## config.mk

```make
export PLATFORM = asap7
export DESIGN_NAME = hcsr04_multi_ranger
export DESIGN_NICKNAME = d
export VERILOG_FILES = /design/src/rtl/hcsr04_multi_ranger.sv
export SDC_FILE = /design/constraint.sdc
export NUM_CORES = 1
export LEC_CHECK = 0
export ABC_AREA = 1
export BUFFER_PORTS_ARGS = -buffer_cell BUFx2_ASAP7_75t_R
export CORE_ASPECT_RATIO = 1.25
export CORE_MARGIN = 2.5
export CORE_UTILIZATION = 25
export CORNER = BC
export CTS_BUF_LIST = BUFx4_ASAP7_75t_R
export DETAILED_ROUTE_END_ITERATION = 7
export HOLD_SLACK_MARGIN = 10.0
export PLACE_DENSITY = 0.49
export SLEW_MARGIN = 15
export SYNTH_ARGS = -nofsm -noshare
export SYNTH_HDL_FRONTEND = slang
export SYNTH_SLANG_ARGS = --single-unit
export TNS_END_PERCENT = 50
```

## constraint.sdc

```tcl
# times in ps, capacitances in fF
create_clock -name clk -period 855 [get_ports clk]
set_input_delay 171 -clock clk [delete_from_list [all_inputs] [get_ports clk]]
set_output_delay 171 -clock clk [all_outputs]
set_load 5 [all_outputs]
```

## src/rtl/hcsr04_multi_ranger.sv

```systemverilog
// Round-robin HC-SR04 controller: triggers one sensor at a time, measures the echo
// high-time in clock ticks and keeps an IIR-smoothed value per channel.
module hcsr04_multi_ranger #(
  parameter int unsigned N_CH          = 4,
  parameter int unsigned WIDTH         = 21,
  parameter int unsigned TRIG_TICKS    = 500,
  parameter int unsigned TIMEOUT_TICKS = 1900000,
  parameter int unsigned GAP_TICKS     = 3000000,
  parameter int unsigned AVG_SHIFT     = 2,
  localparam int unsigned ID_W         = (N_CH > 1) ? $clog2(N_CH) : 1
) (
  input  logic              clk,
  input  logic              rst_n,
  input  logic              enable,
  input  logic [N_CH-1:0]   ch_mask,
  input  logic [N_CH-1:0]   echo_in,
  output logic [N_CH-1:0]   trig_out,
  output logic [ID_W-1:0]   ch_id,
  output logic [WIDTH-1:0]  width_ticks,
  output logic [WIDTH-1:0]  avg_ticks,
  output logic              sample_valid,
  output logic              sample_timeout,
  output logic              busy
);

  localparam int unsigned TRIG_W = $clog2(TRIG_TICKS + 1);
  localparam int unsigned TMO_W  = $clog2(TIMEOUT_TICKS + 1);
  localparam int unsigned GAP_W  = $clog2(GAP_TICKS + 1);

  localparam logic [TRIG_W-1:0] TrigLast = TRIG_W'(TRIG_TICKS - 1);
  localparam logic [TMO_W-1:0]  TmoLast  = TMO_W'(TIMEOUT_TICKS - 1);
  localparam logic [GAP_W-1:0]  GapLast  = GAP_W'(GAP_TICKS - 1);
  localparam logic [ID_W-1:0]   LastCh   = ID_W'(N_CH - 1);

  typedef enum logic [2:0] {
    StIdle, StSelect, StTrig, StWaitRise, StMeasure, StResult, StGap
  } state_e;

  state_e             state_q;
  logic [ID_W-1:0]    ptr_q;
  logic [TRIG_W-1:0]  trig_cnt_q;
  logic [TMO_W-1:0]   tmo_q;
  logic [GAP_W-1:0]   gap_q;
  logic [WIDTH-1:0]   width_q;
  logic               tmo_flag_q;
  logic               seen_low_q;
  logic [WIDTH-1:0]   avg_q [N_CH];
  logic [N_CH-1:0]    primed_q;
  logic [N_CH-1:0]    echo_meta_q;
  logic [N_CH-1:0]    echo_sync_q;

  always_ff @(posedge clk or negedge rst_n) begin
    if (!rst_n) begin
      echo_meta_q <= '0;
      echo_sync_q <= '0;
    end else begin
      echo_meta_q <= echo_in;
      echo_sync_q <= echo_meta_q;
    end
  end

  logic               echo_cur;
  logic               tmo_hit;
  logic [WIDTH-1:0]   width_inc;
  logic [ID_W-1:0]    sel_idx;
  logic               sel_found;
  logic [N_CH-1:0]    sel_onehot;

  assign echo_cur  = echo_sync_q[ch_id];
  assign tmo_hit   = (tmo_q >= TmoLast);
  assign width_inc = (&width_q) ? width_q : width_q + 1'b1;

  // Descending scan so the smallest offset from the pointer is the last write.
  always_comb begin
    int cand;
    logic [ID_W-1:0] cand_idx;
    sel_found = 1'b0;
    sel_idx   = '0;
    cand      = 0;
    cand_idx  = '0;
    for (int i = int'(N_CH) - 1; i >= 0; i--) begin
      cand     = (int'(ptr_q) + i) % int'(N_CH);
      cand_idx = ID_W'(cand);
      if (ch_mask[cand_idx]) begin
        sel_found = 1'b1;
        sel_idx   = cand_idx;
      end
    end
    sel_onehot          = '0;
    sel_onehot[sel_idx] = 1'b1;
  end

  logic [WIDTH-1:0]        avg_cur;
  logic [WIDTH-1:0]        avg_new;
  logic signed [WIDTH:0]   avg_diff;
  logic signed [WIDTH:0]   avg_step;

  always_comb begin
    avg_cur  = avg_q[ch_id];
    avg_diff = $signed({1'b0, width_q}) - $signed({1'b0, avg_cur});
    avg_step = avg_diff >>> AVG_SHIFT;
    avg_new  = avg_cur + avg_step[WIDTH-1:0];
  end

  always_ff @(posedge clk or negedge rst_n) begin
    if (!rst_n) begin
      state_q        <= StIdle;
      ptr_q          <= '0;
      trig_cnt_q     <= '0;
      tmo_q          <= '0;
      gap_q          <= '0;
      width_q        <= '0;
      tmo_flag_q     <= 1'b0;
      seen_low_q     <= 1'b0;
      primed_q       <= '0;
      for (int i = 0; i < int'(N_CH); i++) avg_q[i] <= '0;
      trig_out       <= '0;
      ch_id          <= '0;
      width_ticks    <= '0;
      avg_ticks      <= '0;
      sample_valid   <= 1'b0;
      sample_timeout <= 1'b0;
      busy           <= 1'b0;
    end else begin
      sample_valid <= 1'b0;
      case (state_q)
        StIdle: begin
          if (enable && (|ch_mask)) begin
            state_q <= StSelect;
            busy    <= 1'b1;
          end
        end
        StSelect: begin
          if (sel_found) begin
            ch_id      <= sel_idx;
            trig_out   <= sel_onehot;
            trig_cnt_q <= '0;
            state_q    <= StTrig;
          end else begin
            state_q <= StIdle;
            busy    <= 1'b0;
          end
        end
        StTrig: begin
          if (trig_cnt_q == TrigLast) begin
            trig_out   <= '0;
            tmo_q      <= '0;
            tmo_flag_q <= 1'b0;
            seen_low_q <= 1'b0;
            state_q    <= StWaitRise;
          end else begin
            trig_cnt_q <= trig_cnt_q + 1'b1;
          end
        end
        StWaitRise: begin
          tmo_q <= tmo_q + 1'b1;
          if (tmo_hit) begin
            width_q    <= '0;
            tmo_flag_q <= 1'b1;
            state_q    <= StResult;
          end else if (!echo_cur) begin
            seen_low_q <= 1'b1;
          end else if (seen_low_q) begin
            width_q <= WIDTH'(1);
            state_q <= StMeasure;
          end
        end
        StMeasure: begin
          tmo_q <= tmo_q + 1'b1;
          if (!echo_cur) begin
            state_q <= StResult;
          end else if (tmo_hit) begin
            width_q    <= width_inc;
            tmo_flag_q <= 1'b1;
            state_q    <= StResult;
          end else begin
            width_q <= width_inc;
          end
        end
        StResult: begin
          sample_valid   <= 1'b1;
          sample_timeout <= tmo_flag_q;
          width_ticks    <= width_q;
          if (tmo_flag_q) begin
            avg_ticks <= avg_cur;
          end else if (primed_q[ch_id]) begin
            avg_q[ch_id] <= avg_new;
            avg_ticks    <= avg_new;
          end else begin
            avg_q[ch_id]    <= width_q;
            avg_ticks       <= width_q;
            primed_q[ch_id] <= 1'b1;
          end
          ptr_q   <= (ch_id == LastCh) ? '0 : ch_id + 1'b1;
          gap_q   <= '0;
          state_q <= StGap;
        end
        StGap: begin
          if (gap_q == GapLast) begin
            if (enable) begin
              state_q <= StSelect;
            end else begin
              state_q <= StIdle;
              busy    <= 1'b0;
            end
          end else begin
            gap_q <= gap_q + 1'b1;
          end
        end
        default: begin
          state_q  <= StIdle;
          trig_out <= '0;
          busy     <= 1'b0;
        end
      endcase
    end
  end

endmodule

```

## Word level (Yosys, flattened, before mapping)

Cells that the tools add are included.

- Order comparisons: 11
- Add/sub/neg operators: 10
- Bitwise operators: 6
- Reduce and logical (&&, ||, !) cells: 28
- Multiplexer cells: 75
- Equal/unequal tests: 24

Operators with widths:

| cell | count |
|---|---|
| $mux W21 | 11 |
| $bwmux W84 | 2 |
| $mux W84 | 1 |
| $pmux W21 S2 | 2 |
| $pmux W22 S2 | 1 |
| $add A21 B1 Y21 const B | 2 |
| $bmux W21 S2 | 1 |
| $demux W21 S2 | 1 |
| $mux W3 | 8 |
| $ne A2 B2 Y1 const B | 12 |
| $mux W1 | 23 |
| $add A22 B1 Y22 const B | 1 |
| $eq A22 B22 Y1 const B | 1 |
| $mux W22 | 1 |
| $sub A21 B21 Y22 | 1 |
| $add A21 B21 Y21 | 1 |
| $ge A21 B21 Y1 const B | 1 |
| $pmux W3 S7 | 1 |
| $reduce_and A21 Y1 | 1 |
| $lt A2 B3 Y1 const B | 6 |
| $mux W9 | 2 |
| $pmux W9 S2 | 1 |
| $bmux W1 S2 | 6 |
| $mux W2 | 6 |
| 33 further kinds | 61 |

- Logic and storage cells: 176
- Output and inout port bits: 51
- Register bits after elaboration: 227
- Input bits: 11

## Depth between registers and ports, before layout

Gate-level depths: netlist of run 1.

- Depth in word-level cells: 13
- Depth in mapped cells: 26
- Gate-level depth less buffers: 24

## Worst setup path after synthesis of run 1

OpenSTA, ideal clock, no wires.

- Kind: register -> register
- Start point: register ch_id[0]
- End point: register avg_ticks[20]
- Path slack: 408.3 ps
- Clock period less this slack: 446.7 ps
- Stages on the path, launching flop included: 25
- Data arrival time: 431.4 ps
- Buffers on the path: 3
- Path through: DFFASRHQNx1 -> BUFx12f -> BUFx12f -> BUFx12f -> NOR2x2 -> OAI21x1 -> NAND3x2 -> OAI21x1 -> XOR2x2 -> AND2x2 -> FAx1 -> INVx1 -> FAx1 -> INVx1 -> FAx1 -> INVx1 -> NAND3x1 -> OAI21x1 -> AOI21x1 -> OAI21x1 -> NAND2x1 -> NAND3x1 -> NAND2x1 -> AOI21x1 -> OAI21x1

- Word-level cells in the longest chain between the ends: 8
- Elaborated cells between the ends (all ways): 10
- Those cells by class: 2 x add/sub; 7 x mux; 1 x bitwise

RTL lines:

| element | RTL line | RTL |
|---|---|---|
| start, declared | 18 | `output logic [ID_W-1:0] ch_id,` |
| start signal, assigned | 135 | `ch_id <= sel_idx;` |
| $not A2 Y3 (implied by the code) | 99 | `avg_cur = avg_q[ch_id];` |
| $bmux W21 S2 | 99 |  |
| $mux W21 (implied by the code) (2 in a row) | 99 |  |
| $sub A21 B21 Y22 | 100 | `avg_diff = $signed({1'b0, width_q}) - $signed({1'b0, avg_cur});` |
| $add A21 B21 Y21 | 102 | `avg_new = avg_cur + avg_step[WIDTH-1:0];` |
| $mux W21 | 186 | `end else if (primed_q[ch_id]) begin` |
| $mux W21 (*) | 184 | `if (tmo_flag_q) begin` |
| end signal, assigned | 185 | `avg_ticks <= avg_cur;` |
| end signal, assigned | 188 | `avg_ticks <= avg_new;` |
| end signal, assigned | 191 | `avg_ticks <= width_q;` |
| end, declared | 20 | `output logic [WIDTH-1:0] avg_ticks,` |

Every way passes the cells marked *; elsewhere a longest branch is shown, timed or not. The select of a mux whose other input is x is not followed.
A chain may end at the register's enable or synchronous reset.

## Final worst setup path of run 1

- Start point: register ch_id[1]
- End point: register avg_q[20] (netlist bit)

- Word-level cells in the longest chain between the ends: 8
- Elaborated cells between the ends (all ways): 16
- Those cells by class: 2 x add/sub; 2 x order compare; 10 x mux; 1 x bitwise; 1 x reduce/logical

RTL lines:

| element | RTL line | RTL |
|---|---|---|
| $not A2 Y3 (implied by the code) | 99, 187, 190 |  |
| $bmux W21 S2 | 99 |  |
| $mux W21 (implied by the code) (2 in a row) | 99 |  |
| $sub A21 B21 Y22 | 100 |  |
| $add A21 B21 Y21 | 102 |  |
| $bwmux W84 | 187 | `avg_q[ch_id] <= avg_new;` |
| $mux W84 (*) | 186 |  |
| end signal, assigned by index | 187 |  |
| end signal, assigned by index | 190 | `avg_q[ch_id] <= width_q;` |
| end, declared | 47 | `logic [WIDTH-1:0] avg_q [N_CH];` |

Marked as above.

==> out/metrics.cfg, run 1 <==
[outcome]
run_status = complete, no violations

[routing]
avgViaCountPerCell = 6.87
m3_wirelength_um = 3290
wl_m4_um = 536
dr.max_layer_used = M5
remaining_drc_errors = 0
final_antenna_net_count = 0
drt_total_wl_um = 6490
wl_m2_um = 2560
firstDrtPassIters = 4
dr_total_vias = 17709
routedWlPerCell_um = 2.52
initialDrtViolationCount = 297

[synthesis]
postSynthAreaPerCell_um2 = 0.126
post_synthesis_share_of_cell_area_spent_on_full_adders_half_adders_and_majority_gates_pct = 0.514
synth-warning-count = 1
postSynthRegisterBits = 227
syn_area_um2 = 247
syn_inst = 1954
yosys.cell_types.count = 44
synth.yosys.seq_area_share_pct = 34.8
synth-async-reset-ratio_pct = 100
post_synth_main_area_contributors = DFFASRHQNx1, NOR2x1, AOI21x1, NAND2x1, OAI21x1
area_fraction_of_the_dominant_cell_type_after_synthesis_pct = 34.8
synth_comb_area_leader = simple AND/OR/NAND/NOR gates
synth_compound_gate_area_share_pct = 25.4
synth-main-ff-cell = DFFASRHQNx1
synth_top_cell_by_area = DFFASRHQNx1
simple_gate_area_share_of_the_yosys_netlist_pct = 27.1
share_of_the_synthesized_netlist_area_taken_by_xor_and_xnor_gates_pct = 2.89

[floorplan]
row_count = 129
core-area_um2 = 976
chipWidth_um = 33.1
floorplan.initialDensity_pct = 25.3
dieArea_mm2 = 0.00133
dieHeight_um = 40.1
num_io_pins = 62

[clock_network]
cts_hold_repair.buffers = 0
tritoncts_num_sinks = 227
cts.reportedPaths.clkPinSlew_ps = 13
post_cts_repair_timing_setup_buffer_count = 0
cts.htree.levels = 2
tritoncts = built
clock_path_buffers = 3
ctsResizeCount = 0
clock_tree.root_cell = BUFx4
numCtsBuffers = 42
worstSkewPairLatency_ps = 74

[placement]
detailed_place_hpwl_um = 4960
pre_cts_slack_ps = 211
post-place-cells = 2509
finalWeightedCongestion = 0.570
placed_area_um2 = 265
place.port_buffers = 61

[setup_path]
critPathLaunchType = register
cp_slowest_cell = INVx1
critical_path.max_fanout = 32
critical-path-max-stage-delay_ps = 126
category_of_the_worst_setup_path_capture_point = register
worst-path-buf-inv = 5
timing.setup.critical_path_class = reg -> reg
path_delay_family = buffers and inverters
worst_ep_required_ps = 911
crit_path_cell_trace = BUFx3 -> INVx1 -> OAI21x1 -> NAND3x2 -> OAI21x1 -> XOR2x2 -> AND2x2 -> FAx1 -> INVx1 -> FAx1 -> INVx1 -> FAx1 -> INVx1 -> NAND3x1 -> OAI21x1 -> AOI21x1 -> OAI21x1 -> NAND2x1 -> NAND3x1 -> NAND2x1 -> AOI21x1 -> AOI21x1
cp_data_arrival_time_ps = 722

[finish]
design_area_um2 = 272
n_antenna_cell = 0
final_design_utilization_pct = 27.8
syn_to_final_growth_pct = 10.0
final_nets = 2245
finish.cell_count_without_fillers = 2577
drive_above_1_share_pct = 17.6

[power]
seq_power_share_pct = 15.8
pwr_density_cell_mw_per_mm2 = 13000
leakage_power_figure_nw = 138
vdd_ir_drop_max_v = 0.00448
p_switching_mw = 1.96
proportion_of_power_drawn_by_the_clock_network_pct = 8.8
netSwitchingFraction_pct = 55.5
internal-power_mw = 1.57
design_power_total_mw = 3.52
p_comb_share_pct = 75.4

[timing]
fin_setup_tns_ps = 0
final.period_utilization_pct = 77.8
hold-worst-slack_ps = 28.8
timing_worst_slew_pin_value_ps = 264
finalHoldViolations = 0
final.setup_skew_ps = 4.99
timing.slew.headroom_pct = 17.6
fin_crit_ps = 665
max_freq_mhz = 1500
slew_violations = 0
rsz0062_at_grt = no
finalSetupViolations = 0
worst_slack_ps = 190

[global_routing]
vias_in_the_first_global_route = 15967
grt_use_total_pct = 5.78
grt_pass1_wl_um = 9660
grt_max_degree = 109
overflow = 0

[min_path]
hold_path.class = reg -> reg

[flow_run]
maxCapViolCount = 0

==> worst paths after layout <==
check	to	slack, ps	start	cells after the start
worst max-delay path	avg_q[20]$_DFFE_PN0P_	190	ch_id[1]$_DFFE_PN0P_	22
worst min-delay path	echo_sync_q[1]$_DFF_PN0_	29	echo_meta_q[1]$_DFF_PN0_	1
worst max register to register	avg_q[20]$_DFFE_PN0P_	190	ch_id[1]$_DFFE_PN0P_	22
worst min register to register	echo_sync_q[1]$_DFF_PN0_	29	echo_meta_q[1]$_DFF_PN0_	1
max in group asynchronous	width_ticks[14]$_DFFE_PN0P_	630	rst_n	2
min in group asynchronous	avg_q[53]$_DFFE_PN0P_	102	rst_n	1
==> cells by family (layout without fill, tap and decap cells) <==
logic type,after synthesis,after routing
and+or+nand+nor,687,687
AOI/OAI and AO/OA,564,564
buffers and inverters,423,497
DFF,227,227
xor gates and xnor gates,44,44
adders and majority gates,8,8
other,1,227
==> registers in the layout (all words and copies together), names as in the netlist, 4 cells and up <==
name         flops
avg_q           84
gap_q           22
avg_ticks       21
tmo_q           21
width_q         21
width_ticks     21
trig_cnt_q       9
echo_meta_q      4
echo_sync_q      4
primed_q         4
trig_out         4
==> power groups by stage <==
stage	Sequential, mW	Combinational (mW)	Clock (mW)
after floorplan	0.543	2.39	0
after global placement	0.564	2.65	0
after detailed placement	0.564	2.66	0
after CTS	0.557	2.67	0.318
after global routing	0.564	2.78	0.334
final	0.557	2.66	0.309
==> layout make-up <==
class / count / area [µm²]
sequential: 227 / 86.1
inverter: 357 / 16.0
clock inverter: 13 / 0.787
tie: 227 / 9.93
clock buffer: 54 / 5.51
timing repair buffer: 73 / 5.89
multi-input combinational: 1303 / 138
tap: 323 / 9.42
fill: 4621 / 704
==> worst register-to-register path: cells and delay by family (launching register included) <==
family          cells  stage delay (ps)
flops               1               39
simple gates        6              104
compound gates      7              185
buf+inv             5              232
xor+xnor            1               26
fa+ha+maj           3               64
==> metal layers <==
layer | track usage [%] | vias to the layer above
M7 | 0 | -
M5 | 0.883 | 0
M3 | 12.1 | 724
M6 | 0 | 0
M4 | 1.78 | 78
M1 | - | 6611
M2 | 13.1 | 10296
==> cell usage in the layout, fill, tap and decap left out, drive strengths merged, types with 100 or more instances in the layout <==
master     instances
NAND2            221
AOI21            157
AO21             123
NOR2             253
AND3             100
OAI21            130
BUF              127
INV              370
TIEHI            227
DFFASRHQN        227
==> cell usage after synthesis, types with 6 or more instances <==
cell type / instances
BUFx3: 9
NOR2x1: 230
AND5x1: 6
NAND3x1: 37
BUFx6f: 9
DFFASRHQNx1: 227
AO21x1: 122
XOR2x2: 37
AOI21x1: 157
AO221x1: 10
OA211x2: 6
NAND2x1: 195
BUFx2: 39
NAND2x2: 26
INVx1: 339
AO22x1: 9
OA21x2: 89
NOR3x1: 11
NOR2x2: 23
INVx2: 17
OAI21x1: 130
AND3x1: 100
AND2x2: 46
AOI22x1: 17
AO32x1: 7
AOI211x1: 11
Power figures use the tool's default switching activity.
==> run 2, diff against run 1 <==
--- a/config.mk
+++ b/config.mk
@@ -14,7 +14,7 @@
 export CTS_BUF_LIST = BUFx4_ASAP7_75t_R
 export DETAILED_ROUTE_END_ITERATION = 7
 export HOLD_SLACK_MARGIN = 10.0
-export PLACE_DENSITY = 0.49
+export PLACE_DENSITY = 0.51
 export SLEW_MARGIN = 15
 export SYNTH_ARGS = -nofsm -noshare
 export SYNTH_HDL_FRONTEND = slang
==> constraint.sdc (replaced) <==
# times in ps, capacitances in fF
create_clock -name clk -period 550 [get_ports clk]
set_input_delay 110 -clock clk [delete_from_list [all_inputs] [get_ports clk]]
set_output_delay 110 -clock clk [all_outputs]
set_load 5 [all_outputs]
==> out/metrics.cfg, run 2 (synthesis results as in run 1) <==
[outcome]
run_status = complete, no violations

[timing]
fin_setup_tns_ps = 0  ; unchanged
hold-worst-slack_ps = 30.4  ; +1.62 ps
fin_crit_ps = 508  ; -158 ps
timing.slew.headroom_pct = 26.8  ; +9.2 points
final.setup_skew_ps = 5.09  ; +0.100 ps
max_freq_mhz = 1970  ; +31%
rsz0062_at_grt = no
timing_worst_slew_pin_value_ps = 234  ; -29.5 ps
slew_violations = 0  ; unchanged
final.period_utilization_pct = 92.3  ; +14 points
finalHoldViolations = 0  ; unchanged
finalSetupViolations = 0  ; unchanged

[floorplan]
floorplan.initialDensity_pct = 25.3  ; unchanged
row_count = 129  ; unchanged
num_io_pins = 62  ; unchanged
dieHeight_um = 40.1  ; unchanged
core-area_um2 = 976  ; unchanged
dieArea_mm2 = 0.00133  ; unchanged
chipWidth_um = 33.1  ; unchanged

[finish]
final_design_utilization_pct = 28.0  ; +0.15 points
mostFrequentLayoutCell = INVx1
largest_reg_flops = 84  ; unchanged
regs_by_ff_count = avg_q x84, gap_q x22
final_nets = 2257  ; +0.53%
regMostFlops = avg_q
n_antenna_cell = 0  ; unchanged
drive_above_1_share_pct = 18.2  ; +0.62 points
layout_common_cells = INVx1, NOR2x1, DFFASRHQNx1, TIEHIx1, NAND2x1
syn_to_final_growth_pct = 10.6

[setup_path]
category_of_the_worst_setup_path_capture_point = register
critical_path.max_fanout = 36  ; +13%
worst-r2r-setup-slack_ps = 42  ; -147 ps
crit-reg2reg-launch = ch_id[0]$_DFFE_PN0P_
crit_path_cell_trace = INVx8 -> NOR2x1 -> OAI21x1 -> NAND3x1 -> NAND2x1 -> OAI21x1 -> XOR2x2 -> FAx1 -> INVx1 -> FAx1 -> INVx1 -> FAx1 -> INVx1 -> NAND3x1 -> OAI21x1 -> AOI21x1 -> OAI21x1 -> NAND2x1 -> NAND3x1 -> NAND2x1 -> AOI21x1 -> AOI21x1
reg2reg_depth = 22  ; unchanged
critical_path.reg2reg.endpoint = avg_q[83]$_DFFE_PN0P_
worst_ep_required_ps = 609  ; -302 ps
cpMostUsedCell = OAI21x1
timing.setup.critical_path_class = reg -> reg
cp_data_arrival_time_ps = 567  ; -155 ps
critical-path-max-stage-delay_ps = 71  ; -55 ps
critPathLaunchType = register
cp_slowest_cell = DFFASRHQNx1

[routing]
drt_total_wl_um = 6190  ; -4.6%
firstDrtPassIters = 3  ; -1
avgViaCountPerCell = 6.81  ; -0.97%
routedWlPerCell_um = 2.39  ; -5.2%
final_antenna_net_count = 0  ; unchanged
initialDrtViolationCount = 175  ; -41%
dr_total_vias = 17653  ; -0.32%
remaining_drc_errors = 0  ; unchanged

[power]
netSwitchingFraction_pct = 55.2  ; -0.33 points
p_switching_mw = 3.03  ; +55%
leakage_power_figure_nw = 139  ; +0.94%
vdd_ir_drop_max_v = 0.00447  ; -0.43%
proportion_of_power_drawn_by_the_clock_network_pct = 9.1  ; +0.3 points
pwr_density_cell_mw_per_mm2 = 20100  ; +55%
internal-power_mw = 2.46  ; +57%
p_comb_share_pct = 75.3  ; about the same
seq_power_share_pct = 15.7  ; about the same

[placement]
detailed_place_hpwl_um = 4800  ; -3.1%
finalWeightedCongestion = 0.591  ; +3.6%
place.port_buffers = 61  ; unchanged

[global_routing]
vias_in_the_first_global_route = 16146  ; +1.1%
grt_use_total_pct = 5.51  ; -0.27 points
grt_max_degree = 106  ; -2.8%
grt_pass1_wl_um = 9290  ; -3.8%
overflow = 0  ; unchanged

[flow_run]
maxCapViolCount = 0  ; unchanged

[min_path]
worstHoldStart = echo_meta_q[0]$_DFF_PN0_
hold_path.class = reg -> reg
min_delay_path_depth = 1  ; unchanged
whs_endpoint = echo_sync_q[0]$_DFF_PN0_

[clock_network]
clock_tree.root_cell = BUFx4
numCtsBuffers = 41  ; -2.4%
ctsResizeCount = 0  ; unchanged
clock_path_buffers = 3  ; unchanged
tritoncts = built
cts.reportedPaths.clkPinSlew_ps = 14  ; about the same
cts.htree.levels = 2  ; unchanged
worstSkewPairLatency_ps = 75  ; about the same
tritoncts_num_sinks = 227  ; unchanged
cts_hold_repair.buffers = 0  ; unchanged
post_cts_repair_timing_setup_buffer_count = 0  ; unchanged

run 2: worst max path at each step:
stage	from	end	cells past startpoint
after floorplan	ch_id[0]$_DFFE_PN0P_	avg_ticks[20]$_DFFE_PN0P_	24
after global placement	ch_id[0]$_DFFE_PN0P_	avg_q[62]$_DFFE_PN0P_	22
after detailed placement	ch_id[0]$_DFFE_PN0P_	avg_q[62]$_DFFE_PN0P_	22
after CTS	ch_id[0]$_DFFE_PN0P_	avg_q[20]$_DFFE_PN0P_	22
after global routing	ch_id[0]$_DFFE_PN0P_	avg_q[20]$_DFFE_PN0P_	22
final	ch_id[0]$_DFFE_PN0P_	avg_q[83]$_DFFE_PN0P_	22
run 2: power by group through the flow:
stage               logic [mW]  clock network (mW)  registers (mW)
floorplan                 3.71                   0           0.845
global placement          4.12                   0           0.869
detailed placement        4.14                   0           0.870
CTS                       4.15               0.506           0.859
global route              4.32               0.531           0.868
finish                    4.13               0.497           0.858
run 2: worst max-delay path: cells and delay by family, from the launching register on:
family,cells,cell delay [ps]
AO/OA/AOI/OAI,7,125
AND/OR/NAND/NOR,7,115
buffers and inverters,4,72
flip-flops,1,71
adder cells (fa/ha/maj),3,66
XOR/XNOR,1,28
run 2: metal layers:
layer | GRT usage [%] | routed length (µm) | vias up
M3 | 12.1 | 3230 | 745
M5 | 1.12 | 147 | 2
M2 | 11.8 | 2340 | 10156
M4 | 1.45 | 477 | 109
M6 | 0 | 0 | 2
M7 | 0 | 0 | -
M1 | - | - | 6639
run 2: final cells by class:
class / count / area (µm²)
fill: 4644 / 703
multi-input combinational: 1303 / 138
sequential: 227 / 86.1
inverter: 357 / 16.0
tie: 227 / 9.93
tap: 323 / 9.42
timing repair buffer: 86 / 7.03
clock buffer: 57 / 5.82
clock inverter: 14 / 0.831
run 2: through the flow:
step	instance area, µm²	cells	total power, mW	setup slack (ps)
finish	273	2594	5.48	42.5
global route	273	2594	5.72	18.8
CTS	273	2594	5.51	42.5
detailed placement	267	2523	5.01	45.2
global placement	267	2523	4.99	49.0
floorplan	257	2180	4.56	103
==> run 3, diff against run 2 <==
--- a/config.mk
+++ b/config.mk
@@ -14,6 +14,7 @@
 export CTS_BUF_LIST = BUFx4_ASAP7_75t_R
 export DETAILED_ROUTE_END_ITERATION = 7
 export HOLD_SLACK_MARGIN = 10.0
+export MAX_ROUTING_LAYER = M5
 export PLACE_DENSITY = 0.51
 export SLEW_MARGIN = 15
 export SYNTH_ARGS = -nofsm -noshare
==> out/metrics.cfg, run 3 (synthesis results as in run 1) <==
[finish]
regMostFlops = avg_q
final.fill_count = 4627  ; -0.37%
layout_common_cells = INVx1, NOR2x1, DFFASRHQNx1, TIEHIx1, NAND2x1
largest_reg_flops = 84  ; unchanged
drive_above_1_share_pct = 18.2  ; -0.036 points
final_nets = 2256  ; -0.044%
mostFrequentLayoutCell = INVx1
syn_to_final_growth_pct = 10.6  ; about the same
sequential_cell_area_um2 = 86.1  ; unchanged
n_antenna_cell = 0  ; unchanged
multi_input_area_um2 = 138  ; unchanged
regs_by_ff_count = avg_q x84, gap_q x22

[outcome]
run_status = complete, no violations

[global_routing]
vias_in_the_first_global_route = 16087  ; -0.37%
grt_max_degree = 106  ; unchanged
overflow = 0  ; unchanged
grt_pass1_wl_um = 9320  ; +0.29%
grt_use_total_pct = 7.21  ; +1.7 points

[clock_network]
post_cts_repair_timing_setup_buffer_count = 0  ; unchanged
tritoncts_num_sinks = 227  ; unchanged
clock_path_buffers = 3  ; unchanged
tritoncts = built
clock_tree.root_cell = BUFx4
cts.reportedPaths.clkPinSlew_ps = 14  ; about the same
cts.htree.levels = 2  ; unchanged
ctsResizeCount = 0  ; unchanged
cts_hold_repair.buffers = 0  ; unchanged
worstSkewPairLatency_ps = 76  ; about the same
numCtsBuffers = 41  ; unchanged

[timing]
slew_violations = 0  ; unchanged
max_freq_mhz = 1940  ; -1.8%
finalSetupViolations = 0  ; unchanged
timing_worst_slew_pin_value_ps = 263  ; +28.6 ps
fin_setup_tns_ps = 0  ; unchanged
rsz0062_at_grt = no
fin_crit_ps = 517  ; +9.16 ps
timing.slew.headroom_pct = 17.9  ; -8.9 points
finalHoldViolations = 0  ; unchanged
final.period_utilization_pct = 93.9  ; +1.7 points
final.setup_skew_ps = 6.55  ; +1.46 ps

[floorplan]
dieHeight_um = 40.1  ; unchanged
chipWidth_um = 33.1  ; unchanged
num_io_pins = 62  ; unchanged
core-area_um2 = 976  ; unchanged
dieArea_mm2 = 0.00133  ; unchanged
row_count = 129  ; unchanged
floorplan.initialDensity_pct = 25.3  ; unchanged

[routing]
remaining_drc_errors = 0  ; unchanged
initialDrtViolationCount = 249  ; +42%
final_antenna_net_count = 0  ; unchanged
avgViaCountPerCell = 6.70  ; -1.6%
routedWlPerCell_um = 2.39  ; +0.15%
dr_total_vias = 17364  ; -1.6%
drt_total_wl_um = 6200  ; +0.11%
firstDrtPassIters = 4  ; +1

[placement]
detailed_place_hpwl_um = 4800  ; about the same
place.port_buffers = 61  ; unchanged
finalWeightedCongestion = 0.656  ; +11%

[setup_path]
cp_data_arrival_time_ps = 574  ; +8 ps
critical_path.max_fanout = 36  ; unchanged
worst_ep_required_ps = 608  ; about the same
timing.setup.critical_path_class = reg -> reg
category_of_the_worst_setup_path_capture_point = register
critPathLaunchType = register

[min_path]
hold_path.class = reg -> reg

[power]
design_power_total_mw = 5.49  ; +0.17%
leakage_power_figure_nw = 139  ; about the same
vdd_ir_drop_max_v = 0.00651  ; +46%
pwr_density_cell_mw_per_mm2 = 20100  ; +0.19%

[flow_run]
maxCapViolCount = 0  ; unchanged

## run 3: cell count changes in the layout (fill, tap and decap cells not counted)
cell    change
INVx3       -1
BUFx6f      +1
INVx2       +1
BUFx3       -2
## run 3: routing by layer
metal / GRT usage (%) / vias up / wire length (µm)
M3: 12.2 / 643 / 3220
M1: - / 6637 / -
M2: 12.1 / 9987 / 2430
M5: 0.942 / 0 / 113
M6: - / 0 / 0
M7: - / - / 0
M4: 1.43 / 97 / 435
## run 3: worst max-delay path: stages, from the launching register on
cell         delay, ps
DFFASRHQNx1         71
INVx8               29
NOR2x1              17
OAI21x1             15
NAND3x1             28
NAND2x1             14
OAI21x1             20
XOR2x2              28
FAx1                18
INVx1               12
FAx1                30
INVx1               15
FAx1                19
INVx1               14
NAND3x1             19
OAI21x1             17
AOI21x1             20
OAI21x1             20
NAND2x1             18
NAND3x1              9
NAND2x1             10
AOI21x1             19
AOI21x1             15
## run 3: path summary, 6_finish.rpt
kind                                          start                  endpoint  slack (ps)  depth (start not counted)
max in group asynchronous                     rst_n     tmo_q[12]$_DFFE_PN0P_         372                          2
max                            ch_id[0]$_DFFE_PN0P_     avg_q[62]$_DFFE_PN0P_          33                         22
min                        echo_meta_q[2]$_DFF_PN0_  echo_sync_q[2]$_DFF_PN0_          31                          1
max reg2reg                    ch_id[0]$_DFFE_PN0P_     avg_q[62]$_DFFE_PN0P_          33                         22
min reg2reg                echo_meta_q[2]$_DFF_PN0_  echo_sync_q[2]$_DFF_PN0_          31                          1
min in group asynchronous                     rst_n  avg_ticks[4]$_DFFE_PN0P_          40                          1
## run 3: report_power, final
part	internal, mW	switching (mW)	leakage, nW
logic	1.47	2.67	110
registers	0.736	0.122	24.3
clock network	0.251	0.246	4.79
## run 3: area by class of cell
class,count,share of cell area [%]
clock buffers,57,2.13
clock inverters,14,0.299
inverters,357,5.84
multi-input cells,1303,50.6
flip-flops and latches,227,31.5
well taps,323,3.45
tie cells,227,3.63
repair buffers,85,2.56
## run 3: metrics by stage
| step | instances | utilization, % | setup WS (ps) | area, µm² | hold WS (ps) |
|---|---|---|---|---|---|
| 3_5_place_dp | 2522 | 27.3 | 42.0 | 267 | 32.9 |
| 4_1_cts | 2593 | 28.0 | 40.7 | 273 | 27.6 |
| 3_3_place_gp | 2522 | 27.3 | 49.4 | 267 | 32.6 |
| 6_report | 2593 | 28.0 | 33.3 | 273 | 30.7 |
| 5_1_grt | 2593 | 28.0 | 11.7 | 273 | 26.4 |
| 2_1_floorplan | 2180 | - | 103 | 257 | 30.8 |
